`src/rtl/vga_timing_gen.sv`:
```
// Parametrised VGA raster timing generator with pixel clock-enable and run control.
// All outputs are registered and decoded from the next raster position, so they never skew.
module vga_timing_gen #(
    parameter int H_ACTIVE = 640,
    parameter int H_FP     = 16,
    parameter int H_SYNC   = 96,
    parameter int H_BP     = 48,
    parameter int V_ACTIVE = 480,
    parameter int V_FP     = 10,
    parameter int V_SYNC   = 2,
    parameter int V_BP     = 33,
    parameter bit HS_POL   = 1'b0,
    parameter bit VS_POL   = 1'b0,
    parameter int CNT_W    = 10,
    parameter int FRAME_W  = 8
) (
    input  logic               pclk,
    input  logic               rst,
    input  logic               ce,
    input  logic               run,
    output logic [CNT_W-1:0]   x,
    output logic [CNT_W-1:0]   y,
    output logic               video_on,
    output logic               hsync,
    output logic               vsync,
    output logic               line_start,
    output logic               frame_start,
    output logic [FRAME_W-1:0] frame_cnt
);

    localparam int H_TOTAL  = H_ACTIVE + H_FP + H_SYNC + H_BP;
    localparam int V_TOTAL  = V_ACTIVE + V_FP + V_SYNC + V_BP;
    localparam int HS_START = H_ACTIVE + H_FP;
    localparam int HS_END   = HS_START + H_SYNC;
    localparam int VS_START = V_ACTIVE + V_FP;
    localparam int VS_END   = VS_START + V_SYNC;

    localparam logic [CNT_W-1:0] H_LAST = CNT_W'(H_TOTAL - 1);
    localparam logic [CNT_W-1:0] V_LAST = CNT_W'(V_TOTAL - 1);

    typedef enum logic {
        IDLE,
        RUN
    } state_t;

    state_t             state_q, state_d;
    logic [CNT_W-1:0]   x_q, x_d;
    logic [CNT_W-1:0]   y_q, y_d;
    logic               video_on_q, video_on_d;
    logic               hsync_q, hsync_d;
    logic               vsync_q, vsync_d;
    logic               line_start_q, line_start_d;
    logic               frame_start_q, frame_start_d;
    logic [FRAME_W-1:0] frame_cnt_q, frame_cnt_d;

    // Raster successor of the current position, valid while running.
    logic [CNT_W-1:0]   x_nxt, y_nxt;
    logic               frame_wrap;

    // Position to be loaded this edge, and whether a load happens at all.
    logic               load;
    logic [CNT_W-1:0]   px, py;

    function automatic logic in_active(input logic [CNT_W-1:0] xv, input logic [CNT_W-1:0] yv);
        return (int'(xv) < H_ACTIVE) && (int'(yv) < V_ACTIVE);
    endfunction

    function automatic logic in_hsync(input logic [CNT_W-1:0] xv);
        return (int'(xv) >= HS_START) && (int'(xv) < HS_END);
    endfunction

    function automatic logic in_vsync(input logic [CNT_W-1:0] yv);
        return (int'(yv) >= VS_START) && (int'(yv) < VS_END);
    endfunction

    always_comb begin
        x_nxt      = x_q + 1'b1;
        y_nxt      = y_q;
        frame_wrap = 1'b0;
        if (x_q == H_LAST) begin
            x_nxt = '0;
            if (y_q == V_LAST) begin
                y_nxt      = '0;
                frame_wrap = 1'b1;
            end else begin
                y_nxt = y_q + 1'b1;
            end
        end
    end

    // NOTE: every signal driven here gets a default first, so no path leaves a latch behind.
    always_comb begin
        state_d       = state_q;
        x_d           = x_q;
        y_d           = y_q;
        video_on_d    = video_on_q;
        hsync_d       = hsync_q;
        vsync_d       = vsync_q;
        line_start_d  = 1'b0;
        frame_start_d = 1'b0;
        frame_cnt_d   = frame_cnt_q;
        load          = 1'b0;
        px            = '0;
        py            = '0;

        if (!run) begin
            state_d    = IDLE;
            x_d        = '0;
            y_d        = '0;
            video_on_d = 1'b0;
            hsync_d    = ~HS_POL;
            vsync_d    = ~VS_POL;
        end else if (ce) begin
            unique case (state_q)
                IDLE: begin
                    state_d       = RUN;
                    load          = 1'b1;
                    line_start_d  = 1'b1;
                    frame_start_d = 1'b1;
                end
                RUN: begin
                    load          = 1'b1;
                    px            = x_nxt;
                    py            = y_nxt;
                    line_start_d  = (x_nxt == '0);
                    frame_start_d = frame_wrap;
                    if (frame_wrap) begin
                        frame_cnt_d = frame_cnt_q + 1'b1;
                    end
                end
                default: state_d = IDLE;
            endcase
        end

        // Decodes come from the position being loaded, keeping them aligned with x/y.
        if (load) begin
            x_d        = px;
            y_d        = py;
            video_on_d = in_active(px, py);
            hsync_d    = in_hsync(px) ? HS_POL : ~HS_POL;
            vsync_d    = in_vsync(py) ? VS_POL : ~VS_POL;
        end
    end

    // NOTE: sequential state uses non-blocking assignments so all flops update from pre-edge values.
    always_ff @(posedge pclk or posedge rst) begin
        if (rst) begin
            state_q       <= IDLE;
            x_q           <= '0;
            y_q           <= '0;
            video_on_q    <= 1'b0;
            hsync_q       <= ~HS_POL;
            vsync_q       <= ~VS_POL;
            line_start_q  <= 1'b0;
            frame_start_q <= 1'b0;
            frame_cnt_q   <= '0;
        end else begin
            state_q       <= state_d;
            x_q           <= x_d;
            y_q           <= y_d;
            video_on_q    <= video_on_d;
            hsync_q       <= hsync_d;
            vsync_q       <= vsync_d;
            line_start_q  <= line_start_d;
            frame_start_q <= frame_start_d;
            frame_cnt_q   <= frame_cnt_d;
        end
    end

    assign x           = x_q;
    assign y           = y_q;
    assign video_on    = video_on_q;
    assign hsync       = hsync_q;
    assign vsync       = vsync_q;
    assign line_start  = line_start_q;
    assign frame_start = frame_start_q;
    assign frame_cnt   = frame_cnt_q;

endmodule
```
`config.mk`:
```
export PLATFORM = asap7
export DESIGN_NAME = vga_timing_gen
export DESIGN_NICKNAME = d
export VERILOG_FILES = /design/src/rtl/vga_timing_gen.sv
export SDC_FILE = /design/constraint.sdc
export NUM_CORES = 1
export LEC_CHECK = 0
export ABC_AREA = 1
export BUFFER_PORTS_ARGS = -buffer_cell BUFx2_ASAP7_75t_R
export CORE_ASPECT_RATIO = 0.9
export CORE_UTILIZATION = 45
export CORNER = WC
export DETAILED_ROUTE_END_ITERATION = 16
export GPL_ROUTABILITY_DRIVEN = 1
export PLACE_DENSITY_LB_ADDON = 0.2
export SYNTH_ARGS = -nofsm -noshare
export SYNTH_HDL_FRONTEND = slang
export SYNTH_SLANG_ARGS = --single-unit
```
`constraint.sdc`:
```
# times in ps, capacitances in fF
create_clock -name pclk -period 1080 [get_ports pclk]
set_clock_uncertainty 10 [all_clocks]
set_input_delay 54 -clock pclk [delete_from_list [all_inputs] [get_ports pclk]]
set_output_delay 54 -clock pclk [all_outputs]
set_load 10 [all_outputs]
```
`asap7_excerpts/config.mk`:
```
# Excerpt of asap7/config.mk
# A value set with ?= is a default, which the design's own settings replace.
export DONT_USE_CELLS          = *x1p*_ASAP7* *xp*_ASAP7*
export DONT_USE_CELLS          += SDF* ICG*
export MIN_ROUTING_LAYER       ?= M2
export MIN_CLK_ROUTING_LAYER   ?= M4
export MAX_ROUTING_LAYER       ?= M7
```
`asap7_excerpts/tech.lef`:
```
# Excerpt of asap7/lef/asap7_tech_1x_201209.lef
LAYER M2
  TYPE ROUTING ;
  DIRECTION HORIZONTAL ;
  WIDTH 0.018 ;
  PITCH 0.045 0.036 ;
END M2
LAYER M3
  TYPE ROUTING ;
  DIRECTION VERTICAL ;
  PITCH 0.036 ;
  WIDTH 0.018 ;
END M3
LAYER M4
  TYPE ROUTING ;
  DIRECTION HORIZONTAL ;
  PITCH 0.048 ;
  WIDTH 0.024 ;
END M4
LAYER M5
  TYPE ROUTING ;
  DIRECTION VERTICAL ;
  PITCH 0.048 ;
  WIDTH 0.024 ;
END M5
LAYER M6
  TYPE ROUTING ;
  DIRECTION HORIZONTAL ;
  PITCH 0.064 ;
  WIDTH 0.032 ;
END M6
LAYER M7
  TYPE ROUTING ;
  DIRECTION VERTICAL ;
  PITCH 0.064 ;
  WIDTH 0.032 ;
  TYPE ROUTING ;
  DIRECTION VERTICAL ;
END M7
# Excerpt of asap7/lef/asap7sc7p5t_28_R_1x_220121a.lef
SITE asap7sc7p5t
  CLASS CORE ;
  SIZE 0.054 BY 0.270 ;
END asap7sc7p5t
```
`asap7_excerpts/setRC.tcl`:
```
# Excerpt of asap7/setRC.tcl
# Resistance in kohm and capacitance in fF, per um of wire. Final timing uses extracted values instead.
set_layer_rc -layer M2 -resistance 4.62311E-02 -capacitance 1.84542E-01
set_layer_rc -layer M3 -resistance 3.63251E-02 -capacitance 1.53955E-01
set_layer_rc -layer M4 -resistance 2.03083E-02 -capacitance 1.89434E-01
set_layer_rc -layer M5 -resistance 1.93005E-02 -capacitance 1.71593E-01
set_layer_rc -layer M6 -resistance 1.18619E-02 -capacitance 1.76146E-01
set_layer_rc -layer M7 -resistance 1.25311E-02 -capacitance 1.47030E-01
set_wire_rc -signal -resistance 3.23151E-02 -capacitance 1.73323E-01
set_wire_rc -clock -resistance 5.13971E-02 -capacitance 1.44549E-01
```
`asap7_excerpts/cells.lib`:
```
/* Parts of the Liberty data used for synthesis and timing (excerpt, values as in the source).
   Cells: for some kinds of gate, the type with the most instances after synthesis of run 1. It also
   covers part of the worst setup path after synthesis of run 1. Some of that path's arcs have their
   delay table, with only the index points near the path's slews and loads. Units and nominal
   conditions, the same in each file, are given once. Everything else is left out. */
/* asap7/lib/NLDM/asap7sc7p5t_INVBUF_RVT_SS_nldm_220122.lib.gz */
library (asap7sc7p5t_INVBUF_RVT_SS_nldm_211120) {
  delay_model : table_lookup;
  capacitive_load_unit (1,ff);
  leakage_power_unit : "1pW";
  time_unit : "1ps";
  voltage_unit : "1V";
  nom_temperature : 100;
  nom_voltage : 0.63;
  operating_conditions (PVT_0P63V_100C) {
    process : 1;
    temperature : 100;
    voltage : 0.63;
  }
  lu_table_template (delay_template_7x7_x1) {
    variable_1 : input_net_transition;
    variable_2 : total_output_net_capacitance;
  }
  cell (BUFx4f_ASAP7_75t_R) {
    area : 0.11664;
    pin (Y) {
      direction : output;
      function : "A";
      timing () {
        related_pin : "A";
        timing_sense : positive_unate;
        timing_type : combinational;
        cell_fall (delay_template_7x7_x1) {
          index_1 ("20, 40, 80");
          index_2 ("5.76, 11.52");
          values ( \
            "36.0107, 43.8242", \
            "42.9951, 50.8029", \
            "53.7715, 61.8424" \
          );
        }
      }
    }
    pin (A) {
      direction : input;
      capacitance : 0.948612;
    }
  }
  cell (INVx1_ASAP7_75t_R) {
    area : 0.04374;
    leakage_power () {
      value : 707.158;
    }
    pin (Y) {
      direction : output;
      function : "!A";
    }
    pin (A) {
      direction : input;
      capacitance : 0.578766;
    }
  }
  cell (INVx2_ASAP7_75t_R) {
    area : 0.05832;
    pin (Y) {
      direction : output;
      function : "!A";
      timing () {
        related_pin : "A";
        timing_sense : negative_unate;
        timing_type : combinational;
        cell_fall (delay_template_7x7_x1) {
          index_1 ("40, 80, 160");
          index_2 ("11.52, 23.04");
          values ( \
            "45.5291, 73.4547", \
            "60.842, 88.9141", \
            "84.1483, 119.386" \
          );
        }
      }
    }
    pin (A) {
      direction : input;
      capacitance : 1.10936;
    }
  }
}
/* asap7/lib/NLDM/asap7sc7p5t_SEQ_RVT_SS_nldm_220123.lib */
library (asap7sc7p5t_SEQ_RVT_SS_nldm_220123) {
  cell (DFFASRHQNx1_ASAP7_75t_R) {
    area : 0.37908;
    leakage_power () {
      value : 4004.39;
    }
    pin (QN) {
      direction : output;
      function : "IQN";
    }
    pin (CLK) {
      direction : input;
      capacitance : 0.433982;
    }
    pin (D) {
      direction : input;
      capacitance : 0.527811;
    }
    pin (RESETN) {
      direction : input;
      capacitance : 0.704025;
    }
    pin (SETN) {
      direction : input;
      capacitance : 1.02641;
    }
    ff (IQN,IQNN) {
      clear : "!SETN";
      clocked_on : "CLK";
      next_state : "!D";
      preset : "!RESETN";
    }
  }
}
/* asap7/lib/NLDM/asap7sc7p5t_SIMPLE_RVT_SS_nldm_211120.lib.gz */
library (asap7sc7p5t_SIMPLE_RVT_SS_nldm_211120) {
  lu_table_template (delay_template_7x7_x1) {
    variable_1 : input_net_transition;
    variable_2 : total_output_net_capacitance;
  }
  cell (NAND2x1_ASAP7_75t_R) {
    area : 0.08748;
    leakage_power () {
      value : 1019.9;
    }
    pin (Y) {
      direction : output;
      function : "(!A) + (!B)";
    }
    pin (A) {
      direction : input;
      capacitance : 0.924899;
    }
    pin (B) {
      direction : input;
      capacitance : 0.924444;
    }
  }
  cell (NAND2x2_ASAP7_75t_R) {
    area : 0.1458;
    pin (Y) {
      direction : output;
      function : "(!A) + (!B)";
      timing () {
        related_pin : "A";
        timing_sense : negative_unate;
        timing_type : combinational;
        cell_rise (delay_template_7x7_x1) {
          index_1 ("40, 80");
          index_2 ("2.88, 5.76");
          values ( \
            "32.4294, 42.0363", \
            "43.7543, 56.1302" \
          );
        }
      }
    }
    pin (A) {
      direction : input;
      capacitance : 1.79122;
    }
    pin (B) {
      direction : input;
      capacitance : 1.91095;
    }
  }
  cell (NOR2x1_ASAP7_75t_R) {
    area : 0.08748;
    leakage_power () {
      value : 1352.53;
    }
    pin (Y) {
      direction : output;
      function : "(!A * !B)";
    }
    pin (A) {
      direction : input;
      capacitance : 0.940205;
    }
    pin (B) {
      direction : input;
      capacitance : 0.955654;
    }
  }
  cell (NOR2x2_ASAP7_75t_R) {
    area : 0.1458;
    pin (Y) {
      direction : output;
      function : "(!A * !B)";
      timing () {
        related_pin : "A";
        timing_sense : negative_unate;
        timing_type : combinational;
        cell_fall (delay_template_7x7_x1) {
          index_1 ("40, 80");
          index_2 ("2.88, 5.76, 11.52, 23.04");
          values ( \
            "28.217, 35.8655, 49.7861, 77.8658", \
            "38.6908, 49.063, 65.4783, 93.3332" \
          );
        }
      }
    }
    pin (A) {
      direction : input;
      capacitance : 1.81013;
    }
    pin (B) {
      direction : input;
      capacitance : 1.92722;
    }
  }
}
```
Cells and area after synthesis of run 1, for the excerpt's cell types
instances and area
  cell              number  area (um^2)
  INVx1             43      1.881
  DFFASRHQNx1       34      12.889
  NOR2x1            26      2.274
  NAND2x1           23      2.012
  NOR2x2            11      1.604
  NAND2x2           8       1.166
  INVx2             4       0.233
  BUFx4f            1       0.117
  other types (20)  110     12.816
  total             260     34.992

Worst setup path after synthesis of run 1, arc by arc
No wires, ideal clock.

start of the path
  kind = register -> register
  clock arrival at the launching flip-flop = 0.0 ps

arc by arc
  cell         pins       transitions   input transition (ps)  load (fF)  cell delay (ps)  output arrival (ps)
  DFFASRHQNx1  CLK to QN  rise to rise  0.0                    4.23       105.6            105.6
  INVx2        A to Y     rise to fall  80.3                   12.61      63.6             169.2
  NAND3x2      C to Y     fall to rise  75.4                   3.79       53.9             223.1
  NOR2x2       A to Y     rise to fall  59.0                   10.88      55.6             278.7
  NAND2x2      A to Y     fall to rise  68.3                   3.24       41.9             320.6
  NOR2x2       B to Y     rise to fall  47.0                   5.72       36.1             356.7
  BUFx4f       A to Y     fall to fall  45.5                   6.35       45.3             402.0
  XOR2x2       A to Y     fall to rise  23.8                   0.53       49.9             451.9

end of the path
  arrival = 451.9 ps
  required time = 1034.7 ps
  setup slack = 582.8 ps

==> flow_summary_export.csv, run 1 <==
group,metric,value,unit
outcome,status,"finished clean",
synthesis,synth_top_area_share,36.8,%
route,wl_m4,56,um
sta,final.period_utilization,46.5,%
floorplanning,placementRows,30,
synthesis,netlist_area,35.0,sq um
clock_tree,cts_tree,"done",
route,initialDrtViolationCount,56,
worst_hold_path,hold_path.class,"input port to flip-flop",
clock_tree,cts_max_level,2,
power,p_leak,405,nW
synthesis,ys_ff_latch,34,
global_route,grt_pass1_vias,2237,
synthesis,async_reset_ff_share,100,%
synthesis,synth_ff_type,"DFFASRHQNx1",
setup_path,worstPathMaxFanout,10,
clock_tree,cts.sinks,34,
placement,place.port_buffers,36,
sta,maxSlewHeadroom,35.9,%
setup_path,cp.arrival,544,ps
cells_and_area,nets,334,
route,ant_nets,0,
sta,tns,0,ps
route,dr_wl_m3,321,um
floorplanning,start_util,46.8,%
synthesis,synthTopCellsByArea,"DFFASRHQNx1 (37%), NOR2x1 (6.5%), NAND2x1 (5.8%), INVx1 (5.4%), XOR2x2 (5.0%)",
clock_tree,postCtsSetupRepairBufs,0,
setup_path,endpoint_kind,"flip-flop",
floorplanning,io_pins,37,
global_route,grt_usage,7.13,%
setup_path,critPathRequiredTime,1122,ps
route,routedWlPerCell,1.69,um
cells_and_area,drive_gt1_share,29.3,%
sta,hold_violations,0,
floorplanning,die_w,11.3,um
placement,dp_hpwl,525,um
global_route,grt_max_degree,25,
clock_tree,clk_latency,79,ps
placement,routabilityCongestion,0.538,
power,power,0.0459,mW
floorplanning,die_area,117,sq um
synthesis,avgSynthCellArea,0.135,sq um
route,via_per_inst,6.09,
synthesis,yosysMostFrequentCell,"INVx1",
sta,drv_slew,0,
cells_and_area,n_antenna_cell,0,
synthesis,yosys_warnings,1,
route,wl_m2,269,um
setup_path,path_class,"flip-flop to flip-flop",
sta,rsz0062_at_grt,"no",
power,vdd_drop_max,0.000418,V
cells_and_area,areaGrowthSynthToFinish,17.0,%
route,vias,2382,
clock_tree,postCtsHoldBufs,3,
clock_tree,cts_resized,0,
synthesis,synth_cell_types,28,
route,finalWirelength,661,um
global_route,grt_overflow,0,
floorplanning,die_h,10.4,um
floorplanning,core-area,74.8,sq um
clock_tree,numCtsBuffers,5,
sta,whs,5.16,ps
sta,fmax,1990,MHz
power,power_density,1120,nW/um^2
sta,final.min_clock_period,502,ps
clock_tree,clockBufferDepth,2,
route,firstDrtPassIters,3,
sta,setup_viol,0,
setup_path,start_kind,"flip-flop",
cells_and_area,nFillCells,416,
clock_tree,path_clk_slew,55,ps
synthesis,synth_commonest_cells,"INVx1 (43), DFFASRHQNx1 (34), NOR2x1 (26), NAND2x1 (23), AO21x1 (17)",
synthesis,netlist_instances,260,
global_route,grt_pass1_wl,1060,um
synthesis,synth_top_area_cell,"DFFASRHQNx1",
clock_tree,root_buffer,"BUFx2",
job,cap_violations,0,
sta,tightest_slew,205,ps
synthesis,seq_area_frac_synth,36.8,%
route,drc,0,
placed cells by master, fill, tap and decap left out, drive strengths merged:
cell       synthesis  final
TIEHI              1     34
NOR3               3      3
AO21              19     19
AND3               6      6
OR4                2      2
XOR2              11     11
OR3                1      1
NOR2              37     37
OA21               3      3
AND2               6      6
AOI21             14     14
AND4               1      1
OAI21             15     15
NAND3             11     11
DFFASRHQN         34     34
INV               48     50
AO32               6      6
BUF               10     46
NAND2             31     31
AOI211             1      1
worst paths after layout:
path                       startpoint        to  slack [ps]  cells after the start
max                              x[8]  video_on         578                      9
min                               run   state_q           5                      2
max reg2reg                      x[8]  video_on         578                      9
min reg2reg                     hsync     hsync          75                      1
max in group asynchronous         rst     vsync         847                      5
min in group asynchronous         rst      x[2]          25                      4
flip-flops by register name, indices dropped and copies added (netlist names):
register     cells
vsync            1
state_q          1
y               10
frame_cnt        8
x               10
video_on         1
frame_start      1
line_start       1
hsync            1
layout make-up:
cell class	count	area [sq um]	share of cell area, %
clock buffers	6	0.539	1.32
flip-flops and latches	34	12.9	31.5
repair buffers	40	2.92	7.12
multi-input cells	167	19.0	46.5
tie cells	34	1.49	3.63
clock inverters	2	0.146	0.356
inverters	48	2.20	5.38
well taps	60	1.75	4.27
layer usage:
metal  part of all wire (%)  vias to the layer above  GRT usage, %
M1                        -                      922             -
M2                       41                     1334          17.4
M3                       49                      103          13.8
M4                      8.5                       23          2.28
M5                      2.0                        0          1.38
M6                        0                        0             0
M7                        0                        -             0
kinds of logic (layout without fill, tap and decap cells):
group | after synthesis | after routing | synth area share (%)
AND/OR/NAND/NOR | 98 | 98 | 31.5
AO/OA/AOI/OAI | 58 | 58 | 17.9
buffers and inverters | 58 | 96 | 8.67
flip-flops | 34 | 34 | 36.8
XOR/XNOR | 11 | 11 | 5.04
other | 1 | 34 | 0.125
per-stage QoR:
stage	instance area, sq um	util, %	setup WS, ps	cells
after global placement	40.1	53.5	588	380
after global routing	41.0	54.8	552	391
final	41.0	54.8	578	391
after CTS	41.0	54.8	576	391
after detailed placement	40.1	53.5	583	380
after floorplan	36.4	-	583	293
critical path: stages, from the launching register on:
cell and delay, ps:
DFFASRHQNx1 147, NOR2x2 45, NAND3x2 42, NOR2x2 56, NAND3x1 47, AND2x2 43, INVx1 19, AOI21x1 24
OAI21x1 22, OAI21x1 19
report_power, final:
group	switching, mW	internal, mW	total [mW]
combinational	0.00589	0.00246	0.00867
sequential	0.000562	0.0194	0.0201
clock	0.0104	0.00678	0.0172
total	0.0168	0.0287	0.0459
No activity file was read; power rests on OpenSTA's default activity.
==> run 2, diff against run 1 <==
==> constraint.sdc (replaced) <==
# times in ps, capacitances in fF
create_clock -name pclk -period 492 [get_ports pclk]
set_clock_uncertainty 10 [all_clocks]
set_input_delay 24.6 -clock pclk [delete_from_list [all_inputs] [get_ports pclk]]
set_output_delay 24.6 -clock pclk [all_outputs]
set_load 10 [all_outputs]
==> run 2 against run 1 <==
Compared with the run above: global-route usage grew 0.18 points; sequential power up 120%; flip-flop and latch count did not move; register-to-register slack got worse by 560 ps; sequential share of layout area shrank 1.1 points; critical path type unchanged; first-iteration DRC count shrank 23%; highest routed layer unchanged; clock power is 100% higher; final cell count increased by 4.9%; routed wire length stayed put; worst setup slack got worse by 560 ps; core utilization increased by 1.9 points; critical path depth stayed put.
==> flow_summary_export.csv, run 2 (synthesis results as in run 1) <==
group,metric,value,unit
floorplanning,start_util,46.8,%
route,finalWirelength,661,um
clock_tree,cts_tree,"done",
cells_and_area,final_cell_mix,"BUFx2 (64), INVx1 (42), DFFASRHQNx1 (34), TIEHIx1 (34), NOR2x1 (26)",
sta,setup_slack,22.4,ps
cells_and_area,layout_commonest_cell,"BUFx2",
clock_tree,root_buffer,"BUFx2",
cells_and_area,nets,354,
setup_path,critPathRequiredTime,530,ps
clock_tree,cts_max_level,2,
sta,tns,0,ps
route,initialDrtViolationCount,43,
route,drc,0,
route,firstDrtPassIters,3,
floorplanning,core-area,74.8,sq um
sta,maxSlewHeadroom,46.9,%
setup_path,endpoint_kind,"flip-flop",
setup_path,slowest_stage,"DFFASRHQNx1",
route,dr_wl_m3,322,um
global_route,grt_max_degree,24,
clock_tree,clockBufferDepth,2,
sta,whs,6.10,ps
setup_path,crit_chain,"NOR2x2 > NAND3x2 > NOR2x2 > AOI21x1 > NAND2x1 > NOR2x1 > NAND2x2 > NOR2x1 > AOI21x1",
setup_path,cp.arrival,508,ps
route,ant_nets,0,
route,routedWlPerCell,1.61,um
clock_tree,cts.sinks,34,
cells_and_area,drive_gt1_share,33.1,%
power,vdd_drop_max,0.000617,V
job,cap_violations,0,
clock_tree,clk_latency,77,ps
sta,hold_violations,0,
sta,fmax,2130,MHz
sta,drv_slew,0,
floorplanning,die_w,11.3,um
sta,rsz0062_at_grt,"no",
placement,dp_slack,14.8,ps
power,power_density,2320,nW/um^2
worst_hold_path,hold_path.class,"input port to flip-flop",
cells_and_area,postLayoutCoreUtil,56.6,%
sta,final.period_utilization,95.4,%
placement,dp_hpwl,537,um
route,wl_m4,54,um
route,wl_m2,266,um
outcome,status,"finished clean",
global_route,grt_overflow,0,
clock_tree,numCtsBuffers,5,
global_route,grt_pass1_vias,2309,
floorplanning,die_area,117,sq um
setup_path,path_class,"flip-flop to flip-flop",
global_route,grt_usage,7.31,%
placement,routabilityCongestion,0.552,
clock_tree,path_clk_slew,51,ps
floorplanning,die_h,10.4,um
floorplanning,io_pins,37,
setup_path,start_kind,"flip-flop",
global_route,grt_pass1_wl,1080,um
sta,tightest_slew,170,ps
sta,setup_viol,0,
route,vias,2431,
placement,place.port_buffers,36,
sta,final.min_clock_period,470,ps
setup_path,worstPathMaxFanout,10,
cells_and_area,n_antenna_cell,0,
cells_and_area,areaGrowthSynthToFinish,21.1,%
setup_path,cp_slowest_stage_delay,122,ps
route,via_per_inst,5.93,
power,p_leak,435,nW
floorplanning,placementRows,30,
## run 2: cell count changes in the layout (fill, tap and decap cells not counted)
cell / delta
INVx2: -1
BUFx3: +1
BUFx2: +19
## run 2: through the flow
step	instances	power, mW	cell area (sq um)
6_report	410	0.0984	42.4
5_1_grt	410	0.102	42.4
4_1_cts	405	0.0994	42.0
3_5_place_dp	392	0.0641	41.0
3_3_place_gp	392	0.0639	41.0
2_1_floorplan	293	0.0602	36.5
## run 2: critical path: cells and delay by family (launching register included)
kind / cells / cell delay, ps
DFF: 1 / 122
and+or+nand+nor: 7 / 235
AOI/OAI and AO/OA: 2 / 70
## run 2: path summary, 6_finish.rpt
path	startpoint	to	slack, ps	cells after the start
min reg2reg	hsync	hsync	75	1
max in group asynchronous	rst	y[6]	329	5
max	x[1]	vsync	22	9
min in group asynchronous	rst	frame_cnt[0]	18	4
max reg2reg	x[1]	vsync	22	9
min	ce	line_start	6	4
## run 2: power breakdown
| part | leakage [nW] | total [mW] | switching (mW) | internal (mW) |
|---|---|---|---|---|
| combinational | 353 | 0.0194 | 0.0130 | 0.00599 |
| clock | 9.08 | 0.0351 | 0.0209 | 0.0142 |
| sequential | 72.6 | 0.0440 | 0.00120 | 0.0427 |
| total | 435 | 0.0984 | 0.0352 | 0.0628 |
## run 2: final cells by class
type	instances	area, sq um
clock buffers	6	0.539
clock inverters	1	0.0729
fillers	458	32.4
inverters	48	2.22
multi-input cells	167	19.0
flip-flops and latches	34	12.9
well taps	60	1.75
tie cells	34	1.49
repair buffers	60	4.39
## run 2: metal layers
layer	GRT usage [%]	vias to the layer above	share of wire [%]
M2	17.2	1341	40
M4	2.49	26	8.2
M6	0	0	0
M3	14.2	103	49
M7	0	-	0
M5	1.95	0	2.7
M1	-	961	-
## run 2: repair_timing
action,4_1_cts,5_1_grt
endpoints found under the setup margin,0,2
hold endpoints to repair,28,0
resized for setup,0,0
hold buffers,6,0
setup buffers,0,5
==> run 3, diff against run 2 <==
--- a/config.mk
+++ b/config.mk
@@ -13,6 +13,7 @@
 export DETAILED_ROUTE_END_ITERATION = 16
 export GPL_ROUTABILITY_DRIVEN = 1
 export PLACE_DENSITY_LB_ADDON = 0.2
+export RECOVER_POWER = 25
 export SYNTH_ARGS = -nofsm -noshare
 export SYNTH_HDL_FRONTEND = slang
 export SYNTH_SLANG_ARGS = --single-unit
==> run 3 against run 2 <==
Compared with the run above: the flow now finishes with violations (max-slew violations); final area is essentially flat; clock power about the same; non-clock buffer count did not move; register-to-register slack about the same; fmax hardly changed; critical path type unchanged; largest cell class unchanged; largest power group unchanged.
==> flow_summary_export.csv, run 3 (synthesis results as in run 1) <==
group,metric,value,unit
global_route,grt_pass1_wl,1080,um
sta,tns,0,ps
setup_path,worstPathMaxFanout,10,
worst_hold_path,hold_depth,4,
sta,tightest_slew,328,ps
setup_path,cp.arrival,508,ps
placement,dp_hpwl,537,um
power,vdd_drop_max,0.000618,V
cells_and_area,nets,354,
cells_and_area,nFillCells,460,
sta,setup_viol,0,
route,routedWlPerCell,1.61,um
route,finalWirelength,661,um
route,via_per_inst,5.92,
setup_path,path_class,"flip-flop to flip-flop",
global_route,grt_usage,7.31,%
cells_and_area,areaGrowthSynthToFinish,21.0,%
sta,maxSlewHeadroom,-2.42,%
sta,fmax,2130,MHz
floorplanning,die_area,117,sq um
clock_tree,cts_max_level,2,
clock_tree,clockBufferDepth,2,
route,dr_wl_m3,322,um
setup_path,start_kind,"flip-flop",
route,wl_m2,266,um
route,firstDrtPassIters,3,
sta,final.min_clock_period,470,ps
power,power_density,2320,nW/um^2
floorplanning,start_util,46.8,%
global_route,grt_max_degree,24,
global_route,grt_overflow,0,
cells_and_area,multiInputGateArea,19.0,sq um
clock_tree,path_clk_slew,51,ps
floorplanning,io_pins,37,
setup_path,critPathRequiredTime,530,ps
setup_path,reg2reg_depth,9,
setup_path,crit_chain,"NOR2x2 > NAND3x2 > NOR2x2 > AOI21x1 > NAND2x1 > NOR2x1 > NAND2x2 > NOR2x1 > AOI21x1",
floorplanning,placementRows,30,
floorplanning,die_h,10.4,um
route,vias,2426,
cells_and_area,n_antenna_cell,0,
setup_path,timing.rr.end,"vsync",
route,drc,0,
setup_path,path_delay_family,"simple AND/OR/NAND/NOR gates",
worst_hold_path,hold_path.class,"input port to flip-flop",
cells_and_area,drive_gt1_share,32.9,%
floorplanning,die_w,11.3,um
sta,final.period_utilization,95.4,%
setup_path,slowest_stage,"DFFASRHQNx1",
clock_tree,root_buffer,"BUFx2",
clock_tree,cts_tree,"done",
clock_tree,clk_latency,77,ps
setup_path,crit_end,"vsync",
global_route,grt_pass1_vias,2309,
power,p_clk_share,35.7,%
route,wl_m4,53,um
floorplanning,core-area,74.8,sq um
power,power,0.0984,mW
power,p_leak,434,nW
power,combPwrFrac,19.6,%
route,initialDrtViolationCount,43,
setup_path,worstSetupStartpoint,"x[1]",
cells_and_area,register_area,12.9,sq um
power,power.sequential.fraction,44.7,%
cells_and_area,layout_commonest_cell,"BUFx2",
setup_path,worst-path-buf-inv,0,
setup_path,r2r_setup_slack,22,ps
placement,routabilityCongestion,0.552,
setup_path,cp_num_cells,9,
clock_tree,numCtsBuffers,5,
power,power.internal,0.0628,mW
power,p_switching,0.0352,mW
setup_path,r2r-start,"x[1]",
cells_and_area,final_cell_mix,"BUFx2 (65), INVx1 (43), DFFASRHQNx1 (34), TIEHIx1 (34), NOR2x1 (26)",
outcome,failed_checks,"max-slew violations",
sta,hold_violations,0,
placement,place.port_buffers,36,
job,cap_violations,0,
clock_tree,cts.sinks,34,
setup_path,endpoint_kind,"flip-flop",
power,switching_share,35.7,%
setup_path,cp_slowest_stage_delay,122,ps
route,ant_nets,0,
outcome,status,"complete, but fails checks",
sta,rsz0062_at_grt,"no",
sta,drv_slew,24,
## run 3: cell types whose count changed in the layout (fill, tap and decap cells not counted)
cell and delta:
BUFx2 +1, INVx1 +1, BUFx3 -1, INVx2 -1
## run 3: power groups by stage
stage	clock network, mW	logic (mW)	registers (mW)
after floorplan	0	0.0150	0.0453
after global placement	0	0.0186	0.0453
after detailed placement	0	0.0188	0.0453
after CTS	0.0360	0.0194	0.0439
after global routing	0.0378	0.0204	0.0441
final	0.0351	0.0193	0.0440
## run 3: worst min path at each step
stage	from	end	slack, ps
2_1_floorplan	run	state_q	17
3_3_place_gp	rst	frame_cnt[0]	64
3_5_place_dp	rst	frame_cnt[0]	65
4_1_cts	ce	line_start	5
5_1_grt	ce	line_start	2
6_report	ce	line_start	6
## run 3: area by class of cell
cell class	instances	area share, %
multi-input combinational	167	44.9
inverter	48	5.20
clock inverter	1	0.172
tap	60	4.13
tie	34	3.51
timing repair buffer	60	10.3
clock buffer	6	1.27
sequential	34	30.4
## run 3: worst min-delay path, stage by stage
cell and delay [ps]:
BUFx2 23, BUFx2 34, NAND2x2 26, AOI21x1 16
## run 3: per-stage QoR
stage	utilization [%]	cell area, sq um	setup WS, ps	hold WS [ps]	instances
6_report	56.6	42.3	22.4	6.10	410
2_1_floorplan	-	36.5	7.94	17.3	293
5_1_grt	56.6	42.3	1.07	1.88	410
3_3_place_gp	54.8	41.0	23.6	63.8	392
3_5_place_dp	54.8	41.0	14.8	65.0	392
4_1_cts	56.2	42.0	8.02	5.20	405
## run 3: layer usage
layer  up-vias  track usage [%]  part of all wire, %
M3         101             14.2                   49
M6           0                0                    0
M5           0             1.95                  2.7
M7           -                0                    0
M4          26             2.49                  8.0
M1         961                -                    -
M2        1338             17.2                   40
## run 3: repair_timing
| item | in CTS | in global routing |
|---|---|---|
| endpoints found under the hold margin | 28 | 0 |
| setup buffers | 0 | 5 |
| endpoints found under the setup margin | 0 | 2 |
| gates resized for setup | 0 | 0 |
| hold buffers | 6 | 0 |
